===== src/rtl/spi_master_pkg.sv =====
// Shared SPI frame definitions: R/W encoding, field widths and FSM state encodings.
// The memory slave's own state defines import these too, so both ends agree on the frame.
package spi_master_pkg;

  localparam logic RW_READ    = 1'b1;
  localparam logic RW_WRITE   = 1'b0;
  localparam int   ADDR_BITS  = 7;
  localparam int   DATA_BITS  = 8;
  localparam int   FRAME_BITS = ADDR_BITS + 1 + DATA_BITS;

  typedef enum logic [2:0] {
    IDLE     = 3'd0,
    CS_SETUP = 3'd1,
    SCLK_LO  = 3'd2,
    SCLK_HI  = 3'd3,
    CS_HOLD  = 3'd4,
    CS_GAP   = 3'd5
  } state_t;

endpackage


===== src/rtl/spi_clkgen.sv =====
// Half-period timer for the SPI master: emits phase_end on the last clk cycle of each
// sclk half-period and owns the sclk register, which toggles when the FSM asks.
module spi_clkgen #(
  parameter int HALF_PERIOD = 16
) (
  input  logic clk,
  input  logic reset,
  input  logic en,
  input  logic toggle,
  output logic phase_end,
  output logic sclk
);

  localparam int CW = (HALF_PERIOD > 1) ? $clog2(HALF_PERIOD) : 1;
  localparam logic [CW-1:0] LAST = CW'(HALF_PERIOD - 1);

  logic [CW-1:0] cnt;

  assign phase_end = en && (cnt == LAST);

  // Disabled means idle: counter parked at 0 so the first phase of a frame is a full one.
  always_ff @(posedge clk) begin
    if (reset || !en) begin
      cnt  <= '0;
      sclk <= 1'b0;
    end else begin
      if (phase_end) cnt <= '0;
      else           cnt <= cnt + 1'b1;
      if (toggle) sclk <= ~sclk;
    end
  end

endmodule


===== src/rtl/spi_master.sv =====
// SPI mode-0 master: sends {addr[6:0], rw, data[7:0]} MSB first and returns read data.
// Define SPI_MASTER_MISO_SYNC_EN to pass miso_pin through a 2-flop synchroniser.
module spi_master
  import spi_master_pkg::*;
#(
  parameter int HALF_PERIOD = 16
) (
  input  logic       clk,
  input  logic       reset,
  input  logic       start,
  input  logic       rw,
  input  logic [6:0] addr,
  input  logic [7:0] wdata,
  output logic       busy,
  output logic       done,
  output logic [7:0] rdata,
  output logic       sclk_pin,
  output logic       cs_pin,
  output logic       mosi_pin,
  input  logic       miso_pin,
  output logic [2:0] state_dbg
);

  state_t                  state;
  logic [FRAME_BITS-1:0]   tx_sr;
  logic [DATA_BITS-1:0]    rx_sr;
  logic [3:0]              bit_cnt;
  logic                    rw_q;
  logic                    hold_half;
  logic                    phase_end;
  logic                    toggle;
  logic                    en;
  logic                    miso_s;

`ifdef SPI_MASTER_MISO_SYNC_EN
  logic [1:0] miso_sync;
  always_ff @(posedge clk) begin
    if (reset) miso_sync <= 2'b00;
    else       miso_sync <= {miso_sync[0], miso_pin};
  end
  assign miso_s = miso_sync[1];
`else
  assign miso_s = miso_pin;
`endif

  assign en        = (state != IDLE);
  assign toggle    = phase_end && (state == CS_SETUP || state == SCLK_LO || state == SCLK_HI);
  assign state_dbg = state;

  spi_clkgen #(.HALF_PERIOD(HALF_PERIOD)) u_clkgen (
    .clk       (clk),
    .reset     (reset),
    .en        (en),
    .toggle    (toggle),
    .phase_end (phase_end),
    .sclk      (sclk_pin)
  );

  always_ff @(posedge clk) begin
    if (reset) begin
      state     <= IDLE;
      cs_pin    <= 1'b1;
      mosi_pin  <= 1'b0;
      busy      <= 1'b0;
      done      <= 1'b0;
      rdata     <= 8'h00;
      tx_sr     <= '0;
      rx_sr     <= '0;
      bit_cnt   <= 4'd0;
      rw_q      <= 1'b0;
      hold_half <= 1'b0;
    end else begin
      done <= 1'b0;
      case (state)
        IDLE: begin
          if (start) begin
            // Read frames send zeros in the data slot.
            tx_sr    <= {addr, rw, (rw == RW_READ) ? 8'h00 : wdata};
            rw_q     <= rw;
            cs_pin   <= 1'b0;
            busy     <= 1'b1;
            mosi_pin <= addr[6];
            bit_cnt  <= 4'd0;
            state    <= CS_SETUP;
          end
        end
        CS_SETUP: if (phase_end) state <= SCLK_HI;
        SCLK_HI: begin
          if (phase_end) begin
            if (rw_q && bit_cnt >= 4'd8) rx_sr <= {rx_sr[6:0], miso_s};
            if (bit_cnt == 4'd15) begin
              hold_half <= 1'b0;
              state     <= CS_HOLD;
            end else begin
              bit_cnt  <= bit_cnt + 4'd1;
              mosi_pin <= tx_sr[FRAME_BITS-2];
              tx_sr    <= {tx_sr[FRAME_BITS-2:0], 1'b0};
              state    <= SCLK_LO;
            end
          end
        end
        SCLK_LO: if (phase_end) state <= SCLK_HI;
        CS_HOLD: begin
          // sclk stays low for a full sclk period after the last rise before CS releases.
          if (phase_end) begin
            if (!hold_half) begin
              hold_half <= 1'b1;
            end else begin
              cs_pin   <= 1'b1;
              done     <= 1'b1;
              mosi_pin <= 1'b0;
              if (rw_q) rdata <= rx_sr;
              state    <= CS_GAP;
            end
          end
        end
        CS_GAP: begin
          if (phase_end) begin
            busy  <= 1'b0;
            state <= IDLE;
          end
        end
        default: state <= IDLE;
      endcase
    end
  end

endmodule


===== config.mk =====
export PLATFORM = ihp-sg13g2
export DESIGN_NAME = spi_master
export DESIGN_NICKNAME = d
export VERILOG_FILES = /design/src/rtl/spi_master_pkg.sv /design/src/rtl/spi_clkgen.sv /design/src/rtl/spi_master.sv
export SDC_FILE = /design/constraint.sdc
export NUM_CORES = 1
export LEC_CHECK = 0
export ABC_AREA = 1
export BUFFER_PORTS_ARGS = -buffer_cell sg13g2_buf_1
export CORE_MARGIN = 20
export CORE_UTILIZATION = 55
export DETAILED_ROUTE_END_ITERATION = 10
export PLACE_DENSITY = 0.81
export SYNTH_ARGS = -nofsm -noshare
export SYNTH_HDL_FRONTEND = slang
export SYNTH_SLANG_ARGS = --single-unit

===== constraint.sdc =====
create_clock -name clk -period 1.6 [get_ports clk]
set_input_delay 0.08 -clock clk [delete_from_list [all_inputs] [get_ports clk]]
set_output_delay 0.08 -clock clk [all_outputs]
set_load 0.05 [all_outputs]

==> impl_metrics.py, run 1 <==
metrics = {
    "outcome": {
        "outcome": "finished clean",
    },
    "critical_path": {
        "critPathMaxStageDelay_ns": 0.21,
        "reg2reg_to": "tx_sr[1]",
        "cp.depth": 9,
        "criticalPathCategory": "reg -> reg",
        "end_kind": "flip-flop",
        "crit_start": "bit_cnt[0]",
        "setup.worst_path.start_class": "flip-flop",
        "r2r_slack_ns": 0.26,
        "crit_buf_inv": 2,
        "cp_max_fo": 8,
        "crit_family": "simple AND/OR/NAND/NOR gates",
        "slowest_stage": "dfrbpq_1",
        "crit_top_cell": "nand2_2",
        "ff2ff_path_depth": 9,
        "critPathArrivalTime_ns": 1.43,
        "crit_required_ns": 1.70,
        "crit_end": "tx_sr[1]",
        "r2r_start": "bit_cnt[0]",
        "path_cells": "nand2_2, nor2_1, a21oi_1, nand2_1, nand2_2, inv_4, buf_1, nor2b_1, nor3_1",
    },
    "sta": {
        "max-slew-margin-rel": 0.9017,
        "slew_viol_final": 0,
        "fmax_mhz": 747.6,
        "setup_tns_ns": 0,
        "worstMarginPinSlew_ns": 0.2464,
        "timing.final.crit_share": 0.8361,
        "rsz0062_at_grt": "no",
        "setup_viol": 0,
        "period_minus_slack_ns": 1.338,
        "skew_ns": 0.003827,
        "finalHoldViolCount": 0,
        "drv_fanout": 0,
    },
    "die": {
        "n_tap_cell": 0,
        "die_w_um": 129.0,
        "die_h_um": 129.0,
        "fp-row-count": 22,
        "dieArea_mm2": 0.01664,
        "start_util": 0.5897,
        "core_mm2": 0.007385,
        "ios": 36,
    },
    "clocking": {
        "htree_levels": 3,
        "worstSkewPairLatency_ns": 0.24,
        "tritoncts": "done",
        "clk_pin_slew_worst_paths_ns": 0.05,
        "cts_resized": 0,
        "ctsLongestPathBuffers": 2,
        "hold_buffers": 0,
        "numCtsBuffers": 9,
        "cts-root-buf": "buf_4",
        "cts_setup_buffers": 0,
        "cts_num_sinks": 49,
    },
    "global_route": {
        "grt_use_total": 0.06548,
        "grt_max_degree": 9,
        "grt-ovfl-total": 0,
        "antenna_found_initial": 0,
        "first_global_vias": 2037,
        "grt_pass1_wl_mm": 11.94,
    },
    "placed_design": {
        "dpl.hpwl_mm": 5.662,
        "port-buffer-count": 35,
        "dpl_cell_area_mm2": 0.004977,
        "routabilityCongestion": 0.4902,
    },
    "power": {
        "p_leak_nw": 157.5,
        "ir_worst_vdd_uv": 7436,
        "powerDensity_mw_per_mm2": 581.8,
    },
    "drt": {
        "wirelength_mm": 7.162,
        "vias": 1997,
        "first_pass_iters": 4,
        "viasPerCell": 5.214,
        "drt-metal2-wl_mm": 4.010,
        "drt_iter0_markers": 61,
        "drtAntennaViolNets": 0,
        "drc": 0,
        "wl_metal3_mm": 3.004,
        "wl_metal4_um": 148,
        "drt-wirelength-per-cell_um": 18.70,
    },
    "synth": {
        "synth-seq-cells": 49,
        "ys_seq_area_frac": 0.5513,
        "synthCells": 274,
        "synth.avg_cell_area_um2": 15.89,
        "synthDistinctLibCells": 25,
        "synth_warnings": 1,
        "synth_area_mm2": 0.004355,
    },
    "layout": {
        "multi_input_area_mm2": 0.001651,
        "fill_cells": 377,
        "syn_to_final_growth_pct": 18.17,
        "drive_gt1_frac": 0.05483,
        "mostFrequentLayoutCell": "buf_1",
        "antenna_cells": 0,
        "finalInstanceArea_mm2": 0.005146,
        "nets": 398,
        "final_cell_mix": "buf_1 (56), dfrbpq_1 (49), tiehi (49)",
        "seqCellArea_mm2": 0.002400,
    },
    "hold_path": {
        "hold_class": "in -> reg",
    },
    "flow_run": {
        "cap_violations": 0,
    },
}
## cell families (layout without fill, tap and decap cells)
kind of cell           count (synthesis)  in the layout  synth area share
other                                  1             49          0.001667
flip-flops                            49             49            0.5513
AND/OR/NAND/NOR                      118            118            0.2308
buffers and inverters                 38             99           0.06792
AO/OA/AOI/OAI                         68             68            0.1483
## layer usage
metal	part of all wire	up-vias	track usage
Metal2	0.56	851	0.1731
Metal5	0	-	0
Metal4	0.021	0	0
Metal1	-	1122	-
Metal3	0.42	24	0.09780
## worst min path at each step
stage | from | endpoint | slack, ns | cells after the start
after floorplan | wdata[0] | tx_sr[0] | 0.20 | 2
after global placement | u_clkgen.cnt[0] | u_clkgen.cnt[0] | 0.27 | 1
after detailed placement | wdata[0] | tx_sr[0] | 0.28 | 3
after CTS | wdata[0] | tx_sr[0] | 0.02 | 3
after global routing | wdata[0] | tx_sr[0] | 0.02 | 3
final | wdata[0] | tx_sr[0] | 0.03 | 3
## tightest hold or removal path: stages
cell and delay [ns]:
buf_1 0.05, a21oi_1 0.06, nor2_1 0.04
## synth_stat cells
cell / number / area share
a22oi_1: 7 / 0.017
o21ai_1: 22 / 0.046
inv_4: 1 / 0.0025
a221oi_1: 1 / 0.0033
nand4_1: 3 / 0.0075
nand2_1: 23 / 0.038
inv_2: 1 / 0.0017
nor3_1: 18 / 0.038
nor2_1: 28 / 0.047
nor2b_1: 24 / 0.050
inv_1: 24 / 0.030
a21oi_1: 36 / 0.075
nand2_2: 4 / 0.010
dfrbpq_1: 49 / 0.55
buf_8: 3 / 0.016
buf_2: 2 / 0.0042
nor2_2: 2 / 0.0050
buf_1: 6 / 0.010
buf_4: 1 / 0.0033
and3_1: 1 / 0.0029
tiehi: 1 / 0.0017
nand3_1: 10 / 0.021
a21oi_2: 2 / 0.0067
nand2b_1: 4 / 0.0083
nor3_2: 1 / 0.0038
## registers in the layout, indices dropped and copies added (netlist names)
| name | cells |
|---|---|
| u_clkgen.sclk | 1 |
| rx_sr | 8 |
| rdata | 8 |
| busy | 1 |
| hold_half | 1 |
| state_dbg | 3 |
| u_clkgen.cnt | 4 |
| done | 1 |
| mosi_pin | 1 |
| rw_q | 1 |
| bit_cnt | 4 |
| tx_sr | 15 |
| cs_pin | 1 |
## area by class of cell
type | count | share of cell area
clock buffer | 9 | 0.02539
clock inverter | 7 | 0.007405
inverter | 26 | 0.02891
multi-input combinational | 186 | 0.3209
sequential | 49 | 0.4665
tie | 49 | 0.06911
timing repair buffer | 57 | 0.08181
## power by group
| part | total (W) | switching, W | internal, W |
|---|---|---|---|
| registers | 0.00192 | 0.0000603 | 0.00186 |
| clock network | 0.000490 | 0.000270 | 0.000220 |
| logic | 0.000588 | 0.000375 | 0.000214 |
## metrics by stage
step	instances	utilization	setup WS [ns]	hold WS [ns]	power, W
2_1_floorplan	322	-	0.3353	0.2018	0.002403
3_3_place_gp	367	0.6740	0.3383	0.2724	0.002506
4_1_cts	383	0.6968	0.2710	0.02092	0.003006
6_report	383	0.6968	0.2623	0.03160	0.002994
3_5_place_dp	367	0.6740	0.2895	0.2770	0.002523
5_1_grt	383	0.6968	0.1096	0.01669	0.003136
Note: power is estimated with default switching activity, not from simulation.
==> run 2, diff against run 1 <==
Settings changed: CORE_UTILIZATION 55 to 51, PLACE_DENSITY 0.81 to 0.79.
Clock period 1.6 ns to 1.2 ns, I/O delays scaled along.
==> run 2 against run 1 <==
Count of clock-buffer cells in the layout stayed put. Total power rose by 37%. Register-to-register slack worse by 0.19 ns. Sequential power grew 34%. Worst hold slack got worse by 0.0028 ns. Highest routed layer unchanged. Critical path depth fell by 2. Non-clock buffer count is 19 higher. Clock skew up 0.00068 ns. Critical path type unchanged. Critical endpoint is now rx_sr[7]. Sequential share of layout area is 1.8 points lower. Maximum frequency increased by 19%. Largest power group unchanged.
==> impl_metrics.py, run 2 (same netlist as run 1, synthesis figures left out) <==
metrics = {
    "outcome": {
        "outcome": "finished clean",
    },
    "global_route": {
        "antenna_found_initial": 0,
        "grt_use_total": 0.05973,
        "first_global_vias": 2090,
        "grt_max_degree": 9,
        "grt_pass1_wl_mm": 11.92,
        "grt-ovfl-total": 0,
    },
    "sta": {
        "period_minus_slack_ns": 1.128,
        "max-slew-margin-rel": 0.9067,
        "timing.final.crit_share": 0.9399,
        "worstMarginPinSlew_ns": 0.2341,
        "finalHoldViolCount": 0,
        "drv_fanout": 0,
        "whs_ns": 0.02881,
        "setup_viol": 0,
        "setup_tns_ns": 0,
        "skew_ns": 0.004509,
        "slew_viol_final": 0,
        "rsz0062_at_grt": "yes",
        "fmax_mhz": 886.6,
    },
    "drt": {
        "drtAntennaViolNets": 0,
        "drt-wirelength-per-cell_um": 18.86,
        "wl_metal4_um": 208,
        "viasPerCell": 5.291,
        "drc": 0,
        "wirelength_mm": 7.583,
        "first_pass_iters": 4,
        "vias": 2127,
        "drt_iter0_markers": 81,
        "wl_metal3_mm": 3.271,
        "drt-metal2-wl_mm": 4.103,
    },
    "layout": {
        "reg_top3": "tx_sr: 15 flops, rdata: 8 flops, rx_sr: 8 flops",
        "multi_input_area_mm2": 0.001675,
        "fill_cells": 398,
        "mostFrequentLayoutCell": "buf_1",
        "largest_reg_flops": 15,
        "layout.cells.non_filler": 402,
        "seqCellArea_mm2": 0.002410,
        "antenna_cells": 0,
        "drive_gt1_frac": 0.1070,
        "nets": 417,
        "final_cell_mix": "buf_1 (64), tiehi (49), dfrbpq_1 (44)",
        "top_register": "tx_sr",
        "syn_to_final_growth_pct": 23.38,
    },
    "placed_design": {
        "dp_cells": 371,
        "routabilityCongestion": 0.4993,
        "dpl.hpwl_mm": 5.763,
        "port-buffer-count": 35,
    },
    "clocking": {
        "htree_levels": 3,
        "worstSkewPairLatency_ns": 0.23,
        "clk_pin_slew_worst_paths_ns": 0.05,
        "cts-root-buf": "buf_4",
        "cts_num_sinks": 49,
        "numCtsBuffers": 9,
        "tritoncts": "done",
        "hold_buffers": 0,
        "ctsLongestPathBuffers": 2,
    },
    "die": {
        "core_mm2": 0.008012,
        "die_w_um": 132.4,
        "start_util": 0.5435,
        "die_h_um": 132.4,
        "fp-row-count": 23,
        "dieArea_mm2": 0.01753,
        "ios": 36,
        "n_tap_cell": 0,
    },
    "hold_path": {
        "hold_class": "in -> reg",
        "hp-start": "wdata[0]",
        "holdPathStages": 3,
        "hold-path-endpoint": "tx_sr[0]",
    },
    "critical_path": {
        "path_cells": "nand2_2, nor3_2, nand4_1, buf_4, buf_1, o21ai_1, a21oi_1",
        "critPathArrivalTime_ns": 1.24,
        "reg2reg_to": "rx_sr[7]",
        "end_kind": "flip-flop",
        "r2r_slack_ns": 0.07,
        "slowest_stage": "dfrbpq_2",
        "setup.worst_path.start_class": "flip-flop",
        "crit_family": "simple AND/OR/NAND/NOR gates",
        "cp_max_fo": 7,
        "ff2ff_path_depth": 7,
        "critPathMaxStageDelay_ns": 0.21,
        "crit_buf_inv": 2,
        "criticalPathCategory": "reg -> reg",
        "r2r_start": "u_clkgen.cnt[0]",
        "crit_required_ns": 1.31,
    },
    "power": {
        "ir_worst_vdd_uv": 7383,
        "p_leak_nw": 189.4,
        "powerDensity_mw_per_mm2": 761.6,
    },
    "flow_run": {
        "cap_violations": 0,
    },
}
==> run 2: layer usage <==
metal,GRT usage,share of wire,vias to the layer above
Metal3,0.09234,0.43,50
Metal4,0,0.027,0
Metal1,-,-,1157
Metal5,0,0,-
Metal2,0.1545,0.54,920
==> run 2: final cells by class <==
class / instances / share of cell area
Timing Repair Buffer: 76 / 0.1145
Tie cell: 49 / 0.06619
Clock inverter: 7 / 0.007092
Inverter: 26 / 0.02769
Sequential cell: 49 / 0.4485
Clock buffer: 9 / 0.02432
Multi-Input combinational cell: 186 / 0.3117
==> run 2: per-stage QoR <==
step           instance area (um2)  setup slack (ns)  utilization  power, W
2_1_floorplan                 4708           0.02785            -  0.003210
3_3_place_gp                  5017           0.01741       0.6261  0.003356
3_5_place_dp                  5017          -0.02392       0.6261  0.003383
4_1_cts                       5207          0.008700       0.6499  0.004032
5_1_grt                       5372          -0.02808       0.6705  0.004273
6_report                      5372           0.07215       0.6705  0.004092
==> run 2: tightest hold or removal path: stages <==
cell and delay [ns]:
buf_1 0.05, a21oi_1 0.07, nor2_1 0.04
==> run 2: worst max-delay path by stage <==
stage	startpoint	end	slack, ns	cells after the start
2_1_floorplan	state_dbg[0]	rdata[1]	0.03	8
3_3_place_gp	state_dbg[1]	rx_sr[5]	0.02	7
3_5_place_dp	state_dbg[1]	rx_sr[2]	-0.02	7
4_1_cts	u_clkgen.cnt[0]	rdata[5]	0.009	7
5_1_grt	u_clkgen.cnt[3]	rx_sr[3]	-0.03	7
6_report	u_clkgen.cnt[0]	rx_sr[7]	0.07	7
==> run 2: repair_timing <==
item	CTS	global route
setup endpoints to repair	7	34
hold endpoints to repair	0	0
pin swaps	1	7
setup buffers	2	14
gates resized for setup	2	18
==> run 2: power by group <==
part / switching [W] / internal, W
clock: 0.000360 / 0.000294
combinational: 0.000530 / 0.000341
sequential: 0.0000858 / 0.00248
total: 0.000975 / 0.00312
==> run 3, diff against run 2 <==
Settings changed: PLACE_DENSITY 0.79 to 0.77.
==> run 3 against run 2 <==
The flow now finishes with violations (negative setup slack). Critical endpoint is now rx_sr[5]. First-iteration DRC count decreased by 2.5%. Critical path type unchanged. Worst hold slack improved by 0.025 ns. Largest power group unchanged. Register-to-register slack got worse by 0.08 ns.
==> impl_metrics.py, run 3 (same netlist as run 1, synthesis figures left out) <==
metrics = {
    "placed_design": {
        "dpl.hpwl_mm": 5.803,
        "dpl_cell_area_mm2": 0.005042,
        "routabilityCongestion": 0.5068,
        "place_ws_ns": 0.02357,
        "dp_cells": 374,
        "port-buffer-count": 35,
    },
    "clocking": {
        "htree_levels": 3,
        "cts-root-buf": "buf_4",
        "numCtsBuffers": 9,
        "tritoncts": "done",
        "cts_num_sinks": 49,
        "clk_pin_slew_worst_paths_ns": 0.05,
        "ctsLongestPathBuffers": 2,
        "worstSkewPairLatency_ns": 0.24,
    },
    "drt": {
        "wl_metal4_um": 126,
        "drt-wirelength-per-cell_um": 18.69,
        "wirelength_mm": 7.421,
        "drt_iter0_markers": 79,
        "drtAntennaViolNets": 0,
        "vias": 2088,
        "drt-metal2-wl_mm": 3.941,
        "first_pass_iters": 4,
        "wl_metal3_mm": 3.353,
        "viasPerCell": 5.259,
        "drc": 0,
    },
    "die": {
        "core_mm2": 0.008012,
        "n_tap_cell": 0,
        "dieArea_mm2": 0.01753,
        "start_util": 0.5435,
        "die_h_um": 132.4,
        "die_w_um": 132.4,
        "ios": 36,
        "fp-row-count": 23,
    },
    "sta": {
        "setup_slack_ns": -0.01057,
        "fmax_mhz": 826.1,
        "setup_viol": 1,
        "drv_fanout": 0,
        "worstMarginPinSlew_ns": 0.2432,
        "finalHoldViolCount": 0,
        "rsz0062_at_grt": "yes",
        "period_minus_slack_ns": 1.211,
        "timing.final.crit_share": 1.009,
        "max-slew-margin-rel": 0.9030,
        "skew_ns": 0.005803,
        "slew_viol_final": 0,
        "setup_tns_ns": -0.01057,
    },
    "layout": {
        "largest_reg_flops": 15,
        "mostFrequentLayoutCell": "buf_1",
        "top_register": "tx_sr",
        "fill_cells": 432,
        "nets": 412,
        "drive_gt1_frac": 0.09068,
        "layout.cells.non_filler": 397,
        "finalInstanceArea_mm2": 0.005327,
        "antenna_cells": 0,
        "reg_top3": "tx_sr: 15 flops, rdata: 8 flops, rx_sr: 8 flops",
        "final_cell_mix": "buf_1 (61), tiehi (49), dfrbpq_1 (44)",
        "syn_to_final_growth_pct": 22.33,
    },
    "outcome": {
        "violations": "negative setup slack",
        "outcome": "complete, but fails checks",
    },
    "hold_path": {
        "hold_class": "in -> reg",
        "holdPathStages": 3,
        "hp-start": "miso_pin",
        "hold-path-endpoint": "rx_sr[0]",
    },
    "critical_path": {
        "critPathMaxStageDelay_ns": 0.23,
        "setup.worst_path.start_class": "flip-flop",
        "slowest_stage": "nor3_2",
        "criticalPathCategory": "reg -> reg",
        "path_cells": "nand2_2, nor3_2, nand4_1, buf_4, buf_1, o21ai_1, a21oi_1",
        "r2r_slack_ns": -0.01,
        "end_kind": "flip-flop",
        "critPathArrivalTime_ns": 1.33,
        "crit_required_ns": 1.32,
        "cp_max_fo": 7,
        "r2r_start": "u_clkgen.cnt[1]",
        "reg2reg_to": "rx_sr[5]",
        "ff2ff_path_depth": 7,
    },
    "power": {
        "p_leak_nw": 186.9,
        "powerDensity_mw_per_mm2": 759.8,
        "power_w": 0.004047,
        "ir_worst_vdd_uv": 8297,
    },
    "global_route": {
        "grt_use_total": 0.06071,
        "grt_max_degree": 9,
        "grt-ovfl-total": 0,
        "antenna_found_initial": 0,
        "first_global_vias": 2108,
        "grt_pass1_wl_mm": 11.96,
    },
    "flow_run": {
        "cap_violations": 0,
    },
}
==> run 3: cell types whose count changed in the layout (fill, tap and decap cells not counted), moves of 2 or more <==
| cell | previous run | this run |
|---|---|---|
| nand2_2 | 6 | 4 |
| nand2_1 | 21 | 23 |
| buf_2 | 6 | 4 |
| buf_1 | 64 | 61 |
| buf_4 | 14 | 12 |
==> run 3: stage by stage <==
step,utilization,hold slack (ns)
after CTS,0.6504,0.003525
after detailed placement,0.6293,0.2588
final,0.6649,0.05387
after floorplan,-,0.1818
after global placement,0.6293,0.2560
after global routing,0.6649,0.06517
==> run 3: area by class of cell <==
class / count / area [um2] / area share
Sequential cell: 49 / 2410 / 0.4523
Multi-Input combinational cell: 186 / 1658 / 0.3113
Timing Repair Buffer: 71 / 586.1 / 0.1100
Tie cell: 49 / 355.6 / 0.06676
Inverter: 26 / 148.8 / 0.02793
Clock buffer: 9 / 130.6 / 0.02452
Clock inverter: 7 / 38.10 / 0.007153
==> run 3: worst max path at each step <==
stage                    start        to  slack (ns)
6_report       u_clkgen.cnt[1]  rx_sr[5]       -0.01
5_1_grt           state_dbg[2]  tx_sr[5]       -0.07
4_1_cts           state_dbg[1]  tx_sr[6]       0.003
3_5_place_dp      state_dbg[1]  tx_sr[6]        0.02
3_3_place_gp      state_dbg[1]  tx_sr[5]        0.06
2_1_floorplan     state_dbg[0]  rdata[1]        0.03
==> run 3: layer usage <==
layer | up-vias | share of wire | global-route usage
Metal5 | - | 0 | 0
Metal1 | 1148 | - | -
Metal3 | 30 | 0.45 | 0.09617
Metal4 | 0 | 0.017 | 0
Metal2 | 910 | 0.53 | 0.1539
==> run 3: timing repair <==
item	CTS	global route
endpoints found under the hold margin	0	1
resized for setup	0	12
hold buffers	0	1
setup endpoints to repair	0	36
setup buffers	0	7
==> run 3: critical path: cells and delay by family (launching register included) <==
family | cells | cell delay [ns]
flip-flops | 1 | 0.20
AO/OA/AOI/OAI | 2 | 0.17
AND/OR/NAND/NOR | 3 | 0.50
buffers and inverters | 2 | 0.23
==> run 3: power breakdown <==
| group | internal (W) | switching, W |
|---|---|---|
| sequential | 0.00248 | 0.0000772 |
| clock | 0.000294 | 0.000369 |
| combinational | 0.000311 | 0.000515 |
| total | 0.00309 | 0.000961 |
